## config.mk

```make
export PLATFORM = ihp-sg13g2
export DESIGN_NAME = store_unit
export DESIGN_NICKNAME = d
export VERILOG_FILES = /design/src/rtl/store_unit.sv
export SDC_FILE = /design/constraint.sdc
export NUM_CORES = 1
export LEC_CHECK = 0
export BUFFER_PORTS_ARGS = -buffer_cell sg13g2_buf_2
export CAP_MARGIN = 15
export CORE_UTILIZATION = 46
export DETAILED_ROUTE_END_ITERATION = 10
export PLACE_DENSITY = 0.7
export SLEW_MARGIN = 20
export SYNTH_ARGS = -nofsm -noshare
export SYNTH_HDL_FRONTEND = slang
export SYNTH_SLANG_ARGS = --single-unit
export TNS_END_PERCENT = 5
```

## constraint.sdc

```tcl
create_clock -name clk -period 2.9 [get_ports clk]
set_input_delay 0.29 -clock clk [delete_from_list [all_inputs] [get_ports clk]]
set_output_delay 0.29 -clock clk [all_outputs]
set_load 0.02 [all_outputs]
```

## src/rtl/store_unit.sv

```systemverilog
// Store unit: aligns and lane-formats SB/SH/SW requests, queues them in an in-order
// store buffer and drains them to the data-memory write port over req/gnt.
package store_unit_pkg;
  localparam int XLEN = 32;
  typedef enum logic [2:0] {
    MEM_BYTE   = 3'd0,
    MEM_HALF   = 3'd1,
    MEM_WORD   = 3'd2,
    MEM_BYTE_U = 3'd4,
    MEM_HALF_U = 3'd5
  } mem_op_e;
endpackage

module store_unit
  import store_unit_pkg::*;
#(
  parameter int DEPTH = 2,
  parameter int CNT_W = $clog2(DEPTH + 1)
) (
  input  logic            clk,
  input  logic            rst,
  input  logic            st_valid,
  output logic            st_ready,
  input  logic [XLEN-1:0] st_addr,
  input  logic [XLEN-1:0] st_wdata,
  input  mem_op_e         st_op,
  output logic            st_misaligned,
  output logic            mem_req,
  input  logic            mem_gnt,
  output logic [XLEN-1:0] mem_addr,
  output logic [XLEN-1:0] mem_wdata,
  output logic [3:0]      mem_be,
  input  logic [XLEN-1:0] ld_check_addr,
  output logic            ld_hazard,
  output logic            buf_empty,
  output logic [CNT_W-1:0] buf_count
);
  localparam int PTR_W = (DEPTH > 1) ? $clog2(DEPTH) : 1;

  logic [XLEN-1:0]  r_addr  [DEPTH];
  logic [XLEN-1:0]  r_wdata [DEPTH];
  logic [3:0]       r_be    [DEPTH];
  logic [DEPTH-1:0] r_valid;
  logic [PTR_W-1:0] r_rd_ptr;
  logic [PTR_W-1:0] r_wr_ptr;
  logic [CNT_W-1:0] r_count;

  logic            w_misaligned;
  logic [XLEN-1:0] w_fmt_wdata;
  logic [3:0]      w_fmt_be;
  logic [XLEN-1:0] w_fmt_addr;
  logic            w_enq;
  logic            w_deq;
  logic            w_hit;

  // Alignment check and lane replication; unknown encodings behave as word stores
  always_comb begin
    w_misaligned = 1'b0;
    w_fmt_wdata  = st_wdata;
    w_fmt_be     = 4'b1111;
    case (st_op)
      MEM_BYTE, MEM_BYTE_U: begin
        w_misaligned = 1'b0;
        w_fmt_wdata  = {4{st_wdata[7:0]}};
        w_fmt_be     = 4'b0001 << st_addr[1:0];
      end
      MEM_HALF, MEM_HALF_U: begin
        w_misaligned = st_addr[0];
        w_fmt_wdata  = {2{st_wdata[15:0]}};
        w_fmt_be     = st_addr[1] ? 4'b1100 : 4'b0011;
      end
      default: begin
        w_misaligned = |st_addr[1:0];
        w_fmt_wdata  = st_wdata;
        w_fmt_be     = 4'b1111;
      end
    endcase
  end

  assign w_fmt_addr    = {st_addr[XLEN-1:2], 2'b00};
  assign st_ready      = (r_count != CNT_W'(DEPTH));
  assign st_misaligned = st_valid & w_misaligned;
  assign w_enq         = st_valid & st_ready & ~w_misaligned;
  assign buf_empty     = (r_count == CNT_W'(0));
  assign buf_count     = r_count;
  assign mem_req       = ~buf_empty;
  assign w_deq         = mem_req & mem_gnt;
  assign mem_addr      = r_addr[r_rd_ptr];
  assign mem_wdata     = r_wdata[r_rd_ptr];
  assign mem_be        = r_be[r_rd_ptr];

  // Word-address match against every valid entry, including a head granted this cycle
  always_comb begin
    w_hit = 1'b0;
    for (int i = 0; i < DEPTH; i++) begin
      if (r_valid[i] && (r_addr[i][XLEN-1:2] == ld_check_addr[XLEN-1:2])) begin
        w_hit = 1'b1;
      end else begin
        w_hit = w_hit;
      end
    end
  end

  assign ld_hazard = w_hit;

  // Entry payload, written only at enqueue
  always_ff @(posedge clk) begin
    if (w_enq) begin
      r_addr[r_wr_ptr]  <= w_fmt_addr;
      r_wdata[r_wr_ptr] <= w_fmt_wdata;
      r_be[r_wr_ptr]    <= w_fmt_be;
    end
  end

  // Pointers, valid bits and occupancy; reset wins over a coincident grant
  always_ff @(posedge clk) begin
    if (rst) begin
      r_rd_ptr <= PTR_W'(0);
      r_wr_ptr <= PTR_W'(0);
      r_count  <= CNT_W'(0);
      r_valid  <= '0;
    end else begin
      if (w_enq) begin
        r_valid[r_wr_ptr] <= 1'b1;
        r_wr_ptr          <= r_wr_ptr + PTR_W'(1);
      end
      if (w_deq) begin
        r_valid[r_rd_ptr] <= 1'b0;
        r_rd_ptr          <= r_rd_ptr + PTR_W'(1);
      end
      case ({w_enq, w_deq})
        2'b10:   r_count <= r_count + CNT_W'(1);
        2'b01:   r_count <= r_count - CNT_W'(1);
        default: r_count <= r_count;
      endcase
    end
  end
endmodule
```

## ihp-sg13g2_excerpts/config.mk

```make
# From ihp-sg13g2/config.mk (excerpt)
# A value set with ?= is a default, which the design's own settings replace.
export DONT_USE_CELLS += \
sg13g2_lgcp_1 \
sg13g2_sighold \
sg13g2_slgcp_1 \
sg13g2_dfrbp_2
export IO_PLACER_V ?= Metal2
export IO_PLACER_H ?= Metal3
export MIN_ROUTING_LAYER    ?= Metal2
export MAX_ROUTING_LAYER    ?= Metal5
```

## ihp-sg13g2_excerpts/tech.lef

```lef
# From ihp-sg13g2/lef/sg13g2_tech.lef (excerpt)
LAYER Metal1
  TYPE ROUTING ;
  DIRECTION HORIZONTAL ;
  PITCH 0.42 ;
  WIDTH 0.16 ;
END Metal1
LAYER Metal2
  TYPE ROUTING ;
  DIRECTION VERTICAL ;
  PITCH 0.48 ;
  WIDTH 0.20 ;
END Metal2
LAYER Metal3
  TYPE ROUTING ;
  DIRECTION HORIZONTAL ;
  PITCH 0.42 ;
  WIDTH 0.20 ;
END Metal3
LAYER Metal4
  TYPE ROUTING ;
  DIRECTION VERTICAL ;
  PITCH 0.48 ;
  WIDTH 0.20 ;
END Metal4
LAYER Metal5
  TYPE ROUTING ;
  DIRECTION HORIZONTAL ;
  PITCH 0.42 ;
  WIDTH 0.20 ;
END Metal5
# From ihp-sg13g2/lef/sg13g2_stdcell.lef (excerpt)
SITE CoreSite
  CLASS CORE ;
  SIZE 0.48 BY 3.78 ;
END CoreSite
```

## ihp-sg13g2_excerpts/setRC.tcl

```tcl
# From ihp-sg13g2/setRC.tcl (excerpt)
# kohm/um and pF/um, for estimates until the routed wires are extracted.
set_layer_rc -layer Metal2 -resistance 2.53519E-03 -capacitance 1.69121E-04
set_layer_rc -layer Metal3 -resistance 1.54329E-03 -capacitance 1.82832E-04
set_layer_rc -layer Metal4 -resistance 6.31424E-04 -capacitance 1.66454E-04
set_layer_rc -layer Metal5 -resistance 6.84051E-04 -capacitance 8.57431E-05
set_wire_rc -signal -resistance 2.07259E-03 -capacitance 1.73072E-04
set_wire_rc -clock -resistance 2.48603E-03 -capacitance 1.44812E-04
```

## ihp-sg13g2_excerpts/cells.lib

```liberty
/* Parts of the Liberty data used for synthesis and timing (excerpt, values as in the source). It
   holds, for a selection of cell families, the type with the most total area after synthesis of the
   first run. Some cells of the worst setup path after layout of the first run are included. Some of
   that path's arcs have their delay table, in full. Further tables are examples, with their first
   few index points only. Everything else is left out. */
/* ihp-sg13g2/lib/sg13g2_stdcell_typ_1p20V_25C.lib */
library (sg13g2_stdcell_typ_1p20V_25C) {
  delay_model : table_lookup;
  capacitive_load_unit (1,pf);
  leakage_power_unit : "1pW";
  time_unit : "1ns";
  voltage_unit : "1V";
  nom_temperature : 25;
  nom_voltage : 1.2;
  operating_conditions (sg13g2_stdcell_typ_1p20V_25C) {
    process : 1;
    temperature : 25;
    voltage : 1.2;
  }
  lu_table_template (TIMING_DELAY_7x7ds1) {
    variable_1 : input_net_transition;
    variable_2 : total_output_net_capacitance;
  }
  power_lut_template (passive_POWER_7x1ds1) {
    variable_1 : input_transition_time;
  }
  cell (sg13g2_a21oi_1) {
    area : 9.072;
    cell_leakage_power : 114.477;
    pin (Y) {
      direction : "output";
      function : "!((A1*A2)+B1)";
    }
    pin (A1) {
      direction : "input";
      capacitance : 0.00301392;
    }
    pin (A2) {
      direction : "input";
      capacitance : 0.00304949;
    }
    pin (B1) {
      direction : "input";
      capacitance : 0.00287829;
    }
  }
  cell (sg13g2_buf_1) {
    area : 7.2576;
    pin (X) {
      direction : "output";
      function : "A";
      timing () {
        related_pin : "A";
        timing_sense : positive_unate;
        timing_type : combinational;
        cell_rise (TIMING_DELAY_7x7ds1) {
          index_1 ("0.0186, 0.0966, 0.174, 0.3294, 0.6408, 1.263, 2.5074");
          index_2 ("0.001, 0.0234, 0.039, 0.0648, 0.108, 0.18, 0.3");
          values ( \
            "0.0497009, 0.115315, 0.158891, 0.230819, 0.350969, 0.551218, 0.884669", \
            "0.0829743, 0.149228, 0.192875, 0.26469, 0.385024, 0.585176, 0.91895", \
            "0.103788, 0.170779, 0.214343, 0.286279, 0.406452, 0.606907, 0.940268", \
            "0.132908, 0.202704, 0.246186, 0.317797, 0.437829, 0.63809, 0.971759", \
            "0.172056, 0.249008, 0.292117, 0.363637, 0.483223, 0.683356, 1.01661", \
            "0.224761, 0.315172, 0.358203, 0.429152, 0.5489, 0.747993, 1.08054", \
            "0.295565, 0.406667, 0.45348, 0.525325, 0.64542, 0.845755, 1.1786" \
          );
        }
      }
    }
    pin (A) {
      direction : "input";
      capacitance : 0.00226339;
    }
  }
  cell (sg13g2_dfrbpq_1) {
    area : 48.9888;
    cell_leakage_power : 510.516;
    pin (Q) {
      direction : "output";
      function : "IQ";
      timing () {
        related_pin : "CLK";
        timing_sense : non_unate;
        timing_type : rising_edge;
        cell_rise (TIMING_DELAY_7x7ds1) {
          index_1 ("0.0186, 0.0966, 0.174, 0.3294, 0.6408, 1.263, 2.5074");
          index_2 ("0.001, 0.0234, 0.039, 0.0648, 0.108, 0.18, 0.3");
          values ( \
            "0.156312, 0.221556, 0.264872, 0.336742, 0.456284, 0.655461, 0.98727", \
            "0.193883, 0.259702, 0.303134, 0.374646, 0.494267, 0.693571, 1.02603", \
            "0.219552, 0.28525, 0.328671, 0.400172, 0.519756, 0.718981, 1.05283", \
            "0.258003, 0.323679, 0.367198, 0.438686, 0.558207, 0.75734, 1.0894", \
            "0.313349, 0.378983, 0.422406, 0.494019, 0.613563, 0.812697, 1.14462", \
            "0.389671, 0.455303, 0.498808, 0.570266, 0.689911, 0.889149, 1.22102", \
            "0.492522, 0.55849, 0.601935, 0.673454, 0.793027, 0.992345, 1.32417" \
          );
        }
      }
    }
    pin (CLK) {
      direction : "input";
      capacitance : 0.00276968;
      internal_power () {
        rise_power (passive_POWER_7x1ds1) {
          index_1 ("0.0186, 0.0966");
          values ( \
            "0.0110468, 0.0106605" \
          );
        }
      }
    }
    pin (D) {
      direction : "input";
      capacitance : 0.00141962;
    }
    pin (RESET_B) {
      direction : "input";
      capacitance : 0.00508666;
    }
    ff (IQ,IQN) {
      clear : "RESET_B'";
      clocked_on : "CLK";
      next_state : "D";
    }
  }
  cell (sg13g2_mux2_1) {
    area : 18.144;
    cell_leakage_power : 246.339;
    pin (X) {
      direction : "output";
      function : "(!S*A0)+(S*A1)";
    }
    pin (A0) {
      direction : "input";
      capacitance : 0.00278055;
    }
    pin (A1) {
      direction : "input";
      capacitance : 0.00288461;
    }
    pin (S) {
      direction : "input";
      capacitance : 0.00505031;
    }
  }
  cell (sg13g2_o21ai_1) {
    area : 9.072;
    cell_leakage_power : 126.64;
    pin (Y) {
      direction : "output";
      function : "!((A1+A2)*B1)";
    }
    pin (A1) {
      direction : "input";
      capacitance : 0.00337155;
    }
    pin (A2) {
      direction : "input";
      capacitance : 0.0033406;
    }
    pin (B1) {
      direction : "input";
      capacitance : 0.00320963;
    }
  }
  cell (sg13g2_xor2_1) {
    area : 14.5152;
    cell_leakage_power : 184.817;
    pin (X) {
      direction : "output";
      function : "(A^B)";
    }
    pin (A) {
      direction : "input";
      capacitance : 0.00574527;
    }
    pin (B) {
      direction : "input";
      capacitance : 0.00513561;
    }
  }
}
```

After elaboration in Yosys (flattened, before gate mapping)

Memories as Yosys holds them, arrays and structs flattened. A register that Yosys moved wholly into a read port is not among the register bits.
Index checks and enable logic that the tools add are counted.

Input bits: 103
Word-level logic and storage cells: 65
Output and inout bits: 75
Flip-flop bits (word level): 6
Memory bits (writable): 132
Memories: 3

Bitwise logic cells: 9
Add/subtract/negate cells: 4
Shifts and indexed selects: 1
Reductions and logical operators: 10
Eq/ne operators: 8
Multiplexer cells: 22
Magnitude comparators: 4

Memory list:

| memory  | words | width | rd ports | clocked after memory_dff | write ports | RTL line | RTL |
|---|---|---|---|---|---|---|---|
| r_wdata | 2     | 32    | 1        | 1                        | 1           | 41       | `logic [XLEN-1:0] r_wdata [DEPTH];` |
| r_addr  | 2     | 30    | 3        | 1                        | 1           | 40       | `logic [XLEN-1:0] r_addr [DEPTH];` |
| r_be    | 2     | 4     | 1        | 1                        | 1           | 42       | `logic [3:0] r_be [DEPTH];` |

Operators by type and width:

| operator            | count |
|---|---|
| $pmux 32 s2         | 1 |
| $eq 30x30->1        | 2 |
| $mux 1              | 12 |
| $pmux 4 s2          | 1 |
| $eq 3x3->1 const B  | 2 |
| $mux 2              | 3 |
| $reduce_or 2->1     | 3 |
| $and 1x1->1         | 4 |
| $logic_and 1x1->1   | 4 |
| $lt 1x2->1 const B  | 2 |
| $mux 4              | 1 |
| $pmux 2 s2          | 1 |
| $shl 1x2->4 const A | 1 |
| $eq 3x1->1 const B  | 1 |
| $logic_not 3->1     | 1 |
| $add 1x1->1 const B | 2 |
| $add 2x1->2 const B | 1 |
| $and 2x2->2         | 1 |
| $demux 1 s1         | 2 |
| $eq 2x1->1 const B  | 1 |
| $eq 2x2->1 const B  | 1 |
| $ge 1x1->1 const B  | 2 |
| $logic_not 2->1     | 1 |
| $ne 2x2->1 const B  | 1 |
| other kinds (6)     | 7 |

Longest topological paths before layout

Gate-level depths: netlist of the first run.

Depth in word-level cells: 9
Mapped depth: 9
Mapped depth without buffers: 5

Least setup slack after synthesis of the first run

OpenSTA, ideal clock, no wires.

Path kind: flip-flop to flip-flop
Start: reg r_count[0] (netlist: buf_count[0])
End: mem r_wdata[0][29]
Period minus slack after synthesis: 1285 ps
Path slack: 1615 ps
Data arrival time: 1162 ps
Data required time: 2778 ps
Stages on the path, launching flop included: 9
Library setup time: 122 ps
Path buffers: 4
Path through: dfrbpq_1 nand2b_1 nand4_1 buf_4 nor2_1 buf_4 buf_16 buf_8 mux2_1

Word-level cells in the longest chain between the ends: 5

RTL lines:

| element                      | RTL line | RTL |
|---|---|---|
| from (decl)                  | 46       | `logic [CNT_W-1:0] r_count;` |
| from (signal assigned)       | 132      | `2'b10: r_count <= r_count + CNT_W'(1);` |
| from (signal assigned)       | 133      | `2'b01: r_count <= r_count - CNT_W'(1);` |
| from (signal assigned)       | 134      | `default: r_count <= r_count;` |
| $ne 2x2->1                   | 81       | `assign st_ready = (r_count != CNT_W'(DEPTH));` |
| net st_ready                 | 23       | `output logic st_ready,` |
| $and 1x1->1 (2 in a row)     | 83       | `assign w_enq = st_valid & st_ready & ~w_misaligned;` |
| $mux 1                       | 108      | `if (w_enq) begin` |
| $mux 1 (not written as such) | 110      | `r_wdata[r_wr_ptr] <= w_fmt_wdata;` |
| to (decl)                    | 41       |  |

The timed path passes the listed nets, and every way through them passes these cells.

The excerpt's cells in the synthesized netlist of the first run

Cells by type:

| cell type        | count | area of all instances (µm²) |
|---|---|---|
| dfrbpq_1         | 139   | 6809.4 |
| mux2_1           | 161   | 2921.2 |
| xor2_1           | 43    | 624.2 |
| a21oi_1          | 46    | 417.3 |
| o21ai_1          | 31    | 281.2 |
| buf_1            | 18    | 130.6 |
| other types (18) | 164   | 1799.9 |
| all cells        | 602   | 12983.8 |

Slew, load and delay along the final worst setup path of the first run

Extracted parasitics: loads include the wires, and delays are computed at the effective capacitance, not at the whole load.

Path kind: flip-flop to output port
Launch clock arrival: 0.3668 ns

Arcs:

| cell type | pins     | edge in and out | wire delay to the input (ns) | input transition (ns) | load (pF) | cell delay (ns) |
|---|---|---|---|---|---|---|
| dfrbpq_1  | CLK -> Q | rise -> rise    | 0.0000                       | 0.0233                | 0.0394    | 0.2679 |
| buf_1     | A -> X   | rise -> rise    | 0.0003                       | 0.1647                | 0.0483    | 0.2369 |
| buf_1     | A -> X   | rise -> rise    | 0.0019                       | 0.2019                | 0.0329    | 0.2027 |
| buf_1     | A -> X   | rise -> rise    | 0.0002                       | 0.1404                | 0.0492    | 0.2330 |
| mux2_1    | S -> X   | rise -> fall    | 0.0001                       | 0.2054                | 0.0090    | 0.2230 |
| buf_2     | A -> X   | fall -> fall    | 0.0002                       | 0.0508                | 0.0219    | 0.1042 |

Data arrival time: 1.6372 ns
Data required time: 2.6100 ns
Path slack: 0.9728 ns

==> impl_results.rst, run 1 <==
.. list-table::
   :header-rows: 1

   * - Metric
     - Value
   * - Worst r2r path cells
     - 7
   * - Synthesized flop and latch total
     - 139
   * - Number of buffers added on ports
     - ~170
   * - Synthesized instance count
     - 602
   * - Pins over their fanout limit
     - 1
   * - Via count of the first global-routing pass
     - between 5000 and 6000
   * - Worst setup slack after layout
     - 972.8 ps
   * - Cell area after synthesis
     - 12980 sq um
   * - Worst Tran Pin Value
     - 355.2 ps
   * - CTS hold repair buffers
     - 0
   * - Switching power of the nets
     - approximately 1.6 mW
   * - Total power per unit cell area
     - around 430 nW/um^2
   * - Setup-violating endpoint count in the final report
     - 0
   * - Total cell area at the placement stage
     - 15300 sq um
   * - Number of well taps
     - 0
   * - Antenna cells
     - 0
   * - Most frequent cells after synthesis
     - sg13g2_mux2_1 (161), sg13g2_dfrbpq_1 (139), sg13g2_a21oi_1 (46), sg13g2_xor2_1 (43)
   * - Run status
     - finished, violations left
   * - Die Y
     - 203.0 microns
   * - Maximum number of pins on one net before global-route repair
     - 17
   * - Initial Utilization
     - 46.60%
   * - Clock tree from TritonCTS
     - built
   * - Post-synth cell types
     - 24
   * - Count of non-filler cells in the finished layout
     - approximately 980
   * - Area fraction of the dominant cell type after synthesis
     - 52.45%
   * - Cell type contributing the most total cell area after synthesis
     - sg13g2_dfrbpq_1
   * - Final hold violation count
     - 0
   * - Max Clk Rate
     - between 500 and 600 MHz
   * - Data arrival time of the worst path
     - 1640 ps
   * - H-Tree Level Count
     - 5
   * - Reported max-cap violation count
     - 0
   * - Post-CTS setup buffer count
     - 0
   * - Combinational fraction of design power
     - between 10% and 20%
   * - Setup crit start kind
     - flip-flop
   * - Global route total overflow
     - 0
   * - Proportion of power drawn by flip-flops and latches
     - 49.1%
   * - Sw Share
     - 21.58%
   * - Number of buffers created by CTS
     - 49
   * - Worst hold slack after final layout
     - about 100 ps
   * - Avg Synthesized Cell Area
     - 21.57 sq um
   * - Final RePlAce weighted congestion
     - between 0.5 and 0.6
   * - Fin crit share
     - around two thirds
   * - Initial antenna violation count
     - 0
   * - Wire length after detailed routing
     - 25400 microns
   * - Internal Pwr Total
     - 5.673 mW
   * - Register clock-pin slew on the reported worst setup and hold paths
     - 20 ps
   * - Clk root buf
     - sg13g2_buf_8
   * - DIE AREA
     - a little over 40000 sq um
   * - Most used standard cell by instance count after synthesis
     - sg13g2_mux2_1
   * - Headroom to the max-slew limit
     - 85.83%
   * - Violations in the final reports
     - fanout limit
   * - Layout net count
     - around 1100
   * - Final Power
     - 7.235 mW
   * - Die X
     - 203.0 microns
   * - Number of placed cells counting well taps
     - 922
   * - Share of post-route cells with drive strength above 1
     - 22.81%
   * - Utilization of the core after routing
     - about three fifths
   * - CTS-repair resized insts
     - 0
   * - Wire length of the first global-routing pass
     - 38730 microns
   * - # DRC
     - 0
   * - Critical path data required time
     - 2610 ps
   * - Sinks on Clock Net
     - about 140
   * - Sequential cell area fraction in the yosys report
     - between 50% and 60%
   * - Core region area
     - approximately 28000 sq um
   * - Placement Setup Slack
     - 891.3 ps
   * - Placed wire-length estimate after detailed placement
     - about 20000 microns
   * - Shortest period the worst path allows
     - 1927 ps
   * - Worst hold start
     - rst
   * - Most common flop cell mapped by yosys
     - sg13g2_dfrbpq_1
   * - Accumulated negative setup slack
     - 0 ps
   * - Static power due to leakage
     - roughly 810 nW
   * - Std cell rows
     - 44
   * - Register-to-register path setup slack
     - 1110 ps
   * - Area Growth Syn to Fin
     - 29.85%
   * - Routed wire per std cell
     - 25.87 microns
   * - Proportion of power drawn by the clock network
     - between 30% and 40%
   * - DR iter-0 viols
     - 192
   * - Clock tree buffer depth
     - 3
   * - I/O Pins
     - about 180
   * - Vias
     - 5030
   * - DR vias/cell
     - 5.122
   * - Largest cells by area after synthesis
     - sg13g2_dfrbpq_1 (52%), sg13g2_mux2_1 (22%), sg13g2_xor2_1 (4.8%)
   * - Max Slew Vio Count
     - 0
   * - Maximum resistive drop on vdd
     - 4.309 mV
   * - Sort of element at the end of the critical path
     - primary output
   * - Maximum fanout count along the critical path
     - 7
   * - First-pass DRT Iterations
     - 4
   * - Unrepaired setup endpoints after global routing
     - no
   * - Antenna-violating nets left
     - 0
   * - Setup Skew
     - 5.569 ps
   * - Post-route cell area
     - 16860 sq um
   * - Startpoint of the lowest-slack register-to-register path
     - buf_count[0]$_SDFFE_PP0P_
   * - Warnings, synthesis
     - 1
   * - Source-to-sink clock delay at the later pin of the worst-skew pair
     - ~370 ps
   * - Worst Hold Class
     - in -> reg
   * - Number of instances on the worst hold path
     - 2
   * - Total global routing track utilization
     - 8.356%
   * - WS Path Type
     - reg -> out
## per-layer routing
layer	part of all wire, %	wire [microns]	track usage (%)
Metal3	46	11640	13.74
Metal5	0	0	0
Metal4	0.91	231	0
Metal2	53	13530	20.39
## layout by cell type, fill, tap and decap left out, drive strengths merged
master and instances:
nand2 29, tielo 2, and2 1, inv 17
dfrbpq 139, nor2 32, mux2 161, nor2b 23
a221oi 1, nor3 2, nand2b 4, nor4 11
buf 269, a21oi 46, tiehi 139, xor2 43
nand4 9, o21ai 31, xnor2 21, or2 2
## kinds of logic (layout without fill, tap and decap cells)
| logic type | Yosys count | in the layout | synth area share [%] |
|---|---|---|---|
| compound gates | 78 | 78 | 5.492 |
| xor+xnor | 64 | 64 | 7.155 |
| mux | 161 | 161 | 22.50 |
| other cells | 2 | 141 | 0.1118 |
| simple gates | 113 | 113 | 7.350 |
| flops | 139 | 139 | 52.45 |
| buf+inv | 45 | 286 | 4.947 |
## power by group through the flow
stage,Clock [mW],Combinational [mW],Sequential (mW)
finish,2.35,1.34,3.55
CTS,2.37,1.36,3.56
global placement,0,1.34,3.56
detailed placement,0,1.35,3.58
floorplan,0,0.956,3.50
global route,2.45,1.46,3.60
## sequential cells by signal, indices dropped and copies added, names as in the netlist, named ones only
signal	cells
buf_count	2
r_addr	60
r_be	8
r_rd_ptr	1
r_valid	2
r_wdata	64
r_wr_ptr	1
## final timing paths
check                               to
max                       mem_wdata[0]
min          buf_count[1]$_SDFFE_PP0P_
max reg2reg     r_addr[0][0]$_DFFE_PP_
min reg2reg    r_wdata[1][9]$_DFFE_PP_
## final cells by class
type / instances / area, sq um
clock buffer: 49 / 1504
clock inverter: 11 / 59.88
fill: 1433 / 11000
inverter: 6 / 32.66
multi-input combinational: 416 / 5518
sequential: 139 / 6809
tie: 141 / 1023
timing repair buffer: 220 / 1912
## worst max-delay path, cell delays in order (launching register included)
cell and delay, ps:
sg13g2_dfrbpq_1 270, sg13g2_buf_1 240, sg13g2_buf_1 200, sg13g2_buf_1 230
sg13g2_mux2_1 220, sg13g2_buf_2 100
(Power assumes the default switching activity.)
==> inputs of run 2 (changes only) <==
Settings changed: PLACE_DENSITY 0.7 to 0.73.
Clock period 2.9 ns to 1.7 ns, I/O delays scaled along.
==> run 2 against run 1 <==
The run still ends with fanout limit unresolved. Sequential power up 71%. Utilization up 2.5 points. Die area unchanged. Sequential cell count unchanged. Global-route usage up 0.32 points. Routed wire length up 5.2%. Combinational power up 78%. Clock skew up 0.63 ps. Via count up 5.0%. Largest power group unchanged.
==> impl_results.rst, run 2 (synthesis results as in run 1) <==
.. list-table::
   :header-rows: 1

   * - Metric
     - Value
   * - Sort of element at the end of the critical path
     - primary output (unchanged)
   * - Worst Tran Pin Value
     - 281.1 ps (was 355.2 ps)
   * - Initial antenna violation count
     - 0 (unchanged)
   * - Setup crit start kind
     - flip-flop (unchanged)
   * - H-Tree Level Count
     - 5 (unchanged)
   * - Share of post-route cells with drive strength above 1
     - 24.36% (was 22.81%)
   * - Final RePlAce weighted congestion
     - 0.5609 (was 0.5287)
   * - Antenna cells
     - 0 (unchanged)
   * - Antenna-violating nets left
     - 0 (unchanged)
   * - Post-route cell area
     - 17550 sq um (was 16860 sq um)
   * - Final hold violation count
     - 0 (unchanged)
   * - Crit-path cells
     - xnor2_1 > nand4_1 > nor4_2 > nand4_1 > o21ai_1 > buf_2 (was buf_1 > buf_1 > buf_1 > mux2_1 > buf_2)
   * - Die X
     - 203.0 microns (unchanged)
   * - Most common cell after layout, fill and taps aside
     - sg13g2_buf_2 (unchanged)
   * - Placed wire-length estimate after detailed placement
     - 20530 microns (was 20220 microns)
   * - Number of flip-flops under the largest register name
     - 64 (unchanged)
   * - Via count of the first global-routing pass
     - 5810 (was 5632)
   * - Placement Setup Slack
     - 283.7 ps (was 891.3 ps)
   * - Crit-path max cell delay
     - 220 ps (was 270 ps)
   * - Number of buffers added on ports
     - 172 (unchanged)
   * - Combinational fraction of design power
     - 19.1% (was 18.5%)
   * - Total power per unit cell area
     - 710.5 nW/um^2 (was 429.2 nW/um^2)
   * - Final Power
     - 12.47 mW (was 7.235 mW)
   * - Pins over their fanout limit
     - 1 (unchanged)
   * - Run status
     - finished, violations left (unchanged)
   * - Most used routing layer in global routing
     - Metal2 (unchanged)
   * - Max Clk Rate
     - 617.7 MHz
   * - Static power due to leakage
     - 782.2 nW (was 806.3 nW)
   * - Headroom to the max-slew limit
     - 88.79% (was 85.83%)
   * - Commonest non-fill, non-tap cells in the layout
     - sg13g2_buf_2 (183), sg13g2_mux2_1 (161), sg13g2_tiehi (139), sg13g2_dfrbpq_1 (134), sg13g2_a21oi_1 (46) (was sg13g2_buf_2 (174), sg13g2_mux2_1 (161), sg13g2_dfrbpq_1 (139), sg13g2_tiehi (139))
   * - Setup Skew
     - 6.196 ps (was 5.569 ps)
   * - Max Slew Vio Count
     - 0 (unchanged)
   * - DR iter-0 viols
     - 147 (was 192)
   * - Reported max-cap violation count
     - 0 (unchanged)
   * - Maximum fanout count along the critical path
     - 3 (was 7)
   * - Number of placed cells counting well taps
     - 932 (was 922)
   * - Unrepaired setup endpoints after global routing
     - no (unchanged)
   * - Clock tree from TritonCTS
     - built (unchanged)
   * - Accumulated negative setup slack
     - 0 ps (unchanged)
   * - Routing usage on Metal4
     - 0% (unchanged)
   * - Combined buffer and inverter count along the critical path
     - 1 (was 4)
   * - Routed wire per std cell
     - 26.14 microns (was 25.87 microns)
   * - Internal Pwr Total
     - 9.746 mW (was 5.673 mW)
   * - Clk root buf
     - sg13g2_buf_8 (unchanged)
   * - Total global routing track utilization
     - 8.672% (was 8.356%)
   * - Registers with the most flip-flops
     - r_wdata (64), r_addr (60), r_be (8) (unchanged)
   * - Worst setup slack after layout
     - 81.00 ps (was 972.8 ps)
   * - Maximum number of pins on one net before global-route repair
     - 17 (unchanged)
   * - First-pass DRT Iterations
     - 4 (unchanged)
   * - Wire length after detailed routing
     - 26710 microns (was 25400 microns)
   * - Worst Hold Class
     - in -> reg (unchanged)
   * - Worst hold slack after final layout
     - 26.59 ps (was 100.3 ps)
   * - Core region area
     - 27860 sq um (unchanged)
   * - Utilization of the core after routing
     - 63.00% (was 60.51%)
   * - Vias
     - 5282 (was 5030)
   * - Number of buffers created by CTS
     - 49 (unchanged)
   * - Register clock-pin slew on the reported worst setup and hold paths
     - 30 ps (was 20 ps)
   * - # DRC
     - 0 (unchanged)
   * - Proportion of power drawn by flip-flops and latches
     - 48.8% (was 49.1%)
   * - I/O Pins
     - 178 (unchanged)
   * - Setup-violating endpoint count in the final report
     - 0 (unchanged)
   * - Std cell rows
     - 44 (unchanged)
   * - Filler Cells Inserted
     - 1379 (was 1433)
   * - CP max-delay cell
     - sg13g2_nor4_2 (was sg13g2_dfrbpq_1)
   * - Fin crit share
     - 95.24%
   * - Register-to-register path setup slack
     - 300 ps (was 1110 ps)
   * - DR vias/cell
     - 5.168 (was 5.122)
   * - Total cell area at the placement stage
     - 15470 sq um (was 15300 sq um)
   * - Critical path data required time
     - 1530 ps (was 2610 ps)
   * - Wire length of the first global-routing pass
     - 40620 microns (was 38730 microns)
   * - Count of non-filler cells in the finished layout
     - 1022 (was 982)
   * - Data arrival time of the worst path
     - 1450 ps (was 1640 ps)
   * - Number of well taps
     - 0 (unchanged)
   * - Maximum resistive drop on vdd
     - 7.394 mV (was 4.309 mV)
   * - Proportion of power drawn by the clock network
     - 32.1% (was 32.4%)
   * - Area Growth Syn to Fin
     - 35.19% (was 29.85%)
   * - Initial Utilization
     - 46.60% (unchanged)
   * - Metal2 Use GR
     - 21.13% (was 20.39%)
   * - Sinks on Clock Net
     - 139 (unchanged)
   * - Die Y
     - 203.0 microns (unchanged)
   * - Global route total overflow
     - 0 (unchanged)
   * - WS Path Type
     - reg -> out (unchanged)
   * - GR Util Metal3
     - 14.28% (was 13.74%)
   * - Clock tree buffer depth
     - 3 (unchanged)
   * - Switching power of the nets
     - 2.724 mW (was 1.561 mW)
   * - Kind of cell adding the most delay to the critical path
     - simple AND/OR/NAND/NOR gates (was buffers and inverters)
   * - Source-to-sink clock delay at the later pin of the worst-skew pair
     - 370 ps (about the same)
   * - Violations in the final reports
     - fanout limit (unchanged)
   * - Sw Share
     - 21.84% (was 21.58%)
   * - Shortest period the worst path allows
     - 1619 ps
   * - Layout net count
     - 1116 (was 1076)
   * - Cell seen most often among critical-path stages
     - sg13g2_nand4_1 (was sg13g2_buf_1)
   * - DIE AREA
     - 41210 sq um (unchanged)
   * - Largest register by flop count
     - r_wdata (unchanged)
## run 2: changes by cell type in the layout (fill, tap and decap cells not counted)
| cell | previous run | this run |
|---|---|---|
| sg13g2_buf_1 | 46 | 38 |
| sg13g2_buf_2 | 174 | 183 |
| sg13g2_buf_4 | 0 | 7 |
| sg13g2_buf_8 | 33 | 35 |
| sg13g2_dfrbpq_1 | 139 | 134 |
| sg13g2_dfrbpq_2 | 0 | 5 |
| sg13g2_dlygate4sd3_1 | 0 | 30 |
| sg13g2_nor4_1 | 11 | 9 |
| sg13g2_nor4_2 | 0 | 2 |
## run 2: path summary, 6_finish.rpt
path	from	depth (start not counted)	to
worst max-delay path	r_addr[0][16]$_DFFE_PP_	6	ld_hazard
worst min-delay path	st_addr[31]	2	r_addr[1][29]$_DFFE_PP_
worst max register to register	buf_count[0]$_SDFFE_PP0P_	8	r_wdata[0][21]$_DFFE_PP_
worst min register to register	r_wdata[1][18]$_DFFE_PP_	2	r_wdata[1][18]$_DFFE_PP_
## run 2: area by class of cell
type                       instances  area, sq um  area share (%)
clock buffer                      49         1504           8.569
clock inverter                    11        59.88          0.3411
inverter                           6        32.66          0.1861
multi-input combinational        416         5539           31.56
sequential                       139         6819           38.85
tie                              141         1023           5.830
timing repair buffer             260         2575           14.67
## run 2: what timing repair did
action | 4_1_cts | 5_1_grt
hold buffers | 30 | 0
pin swaps | 0 | 11
endpoints found under the hold margin | 61 | 0
setup buffers | 0 | 0
setup endpoints to repair | 1 | 1
resized for setup | 1 | 6
## run 2: power groups by stage
stage | sequential (mW) | clock [mW] | combinational, mW
2_1_floorplan | 5.96 | 0 | 1.63
5_1_grt | 6.16 | 4.20 | 2.59
4_1_cts | 6.09 | 4.04 | 2.39
3_5_place_dp | 6.11 | 0 | 2.33
6_report | 6.08 | 4.00 | 2.38
3_3_place_gp | 6.09 | 0 | 2.31
## run 2: per-layer routing
metal	wire [microns]	vias to the layer above
Metal1	-	2893
Metal2	14280	2342
Metal3	12260	45
Metal4	167	2
Metal5	6	-
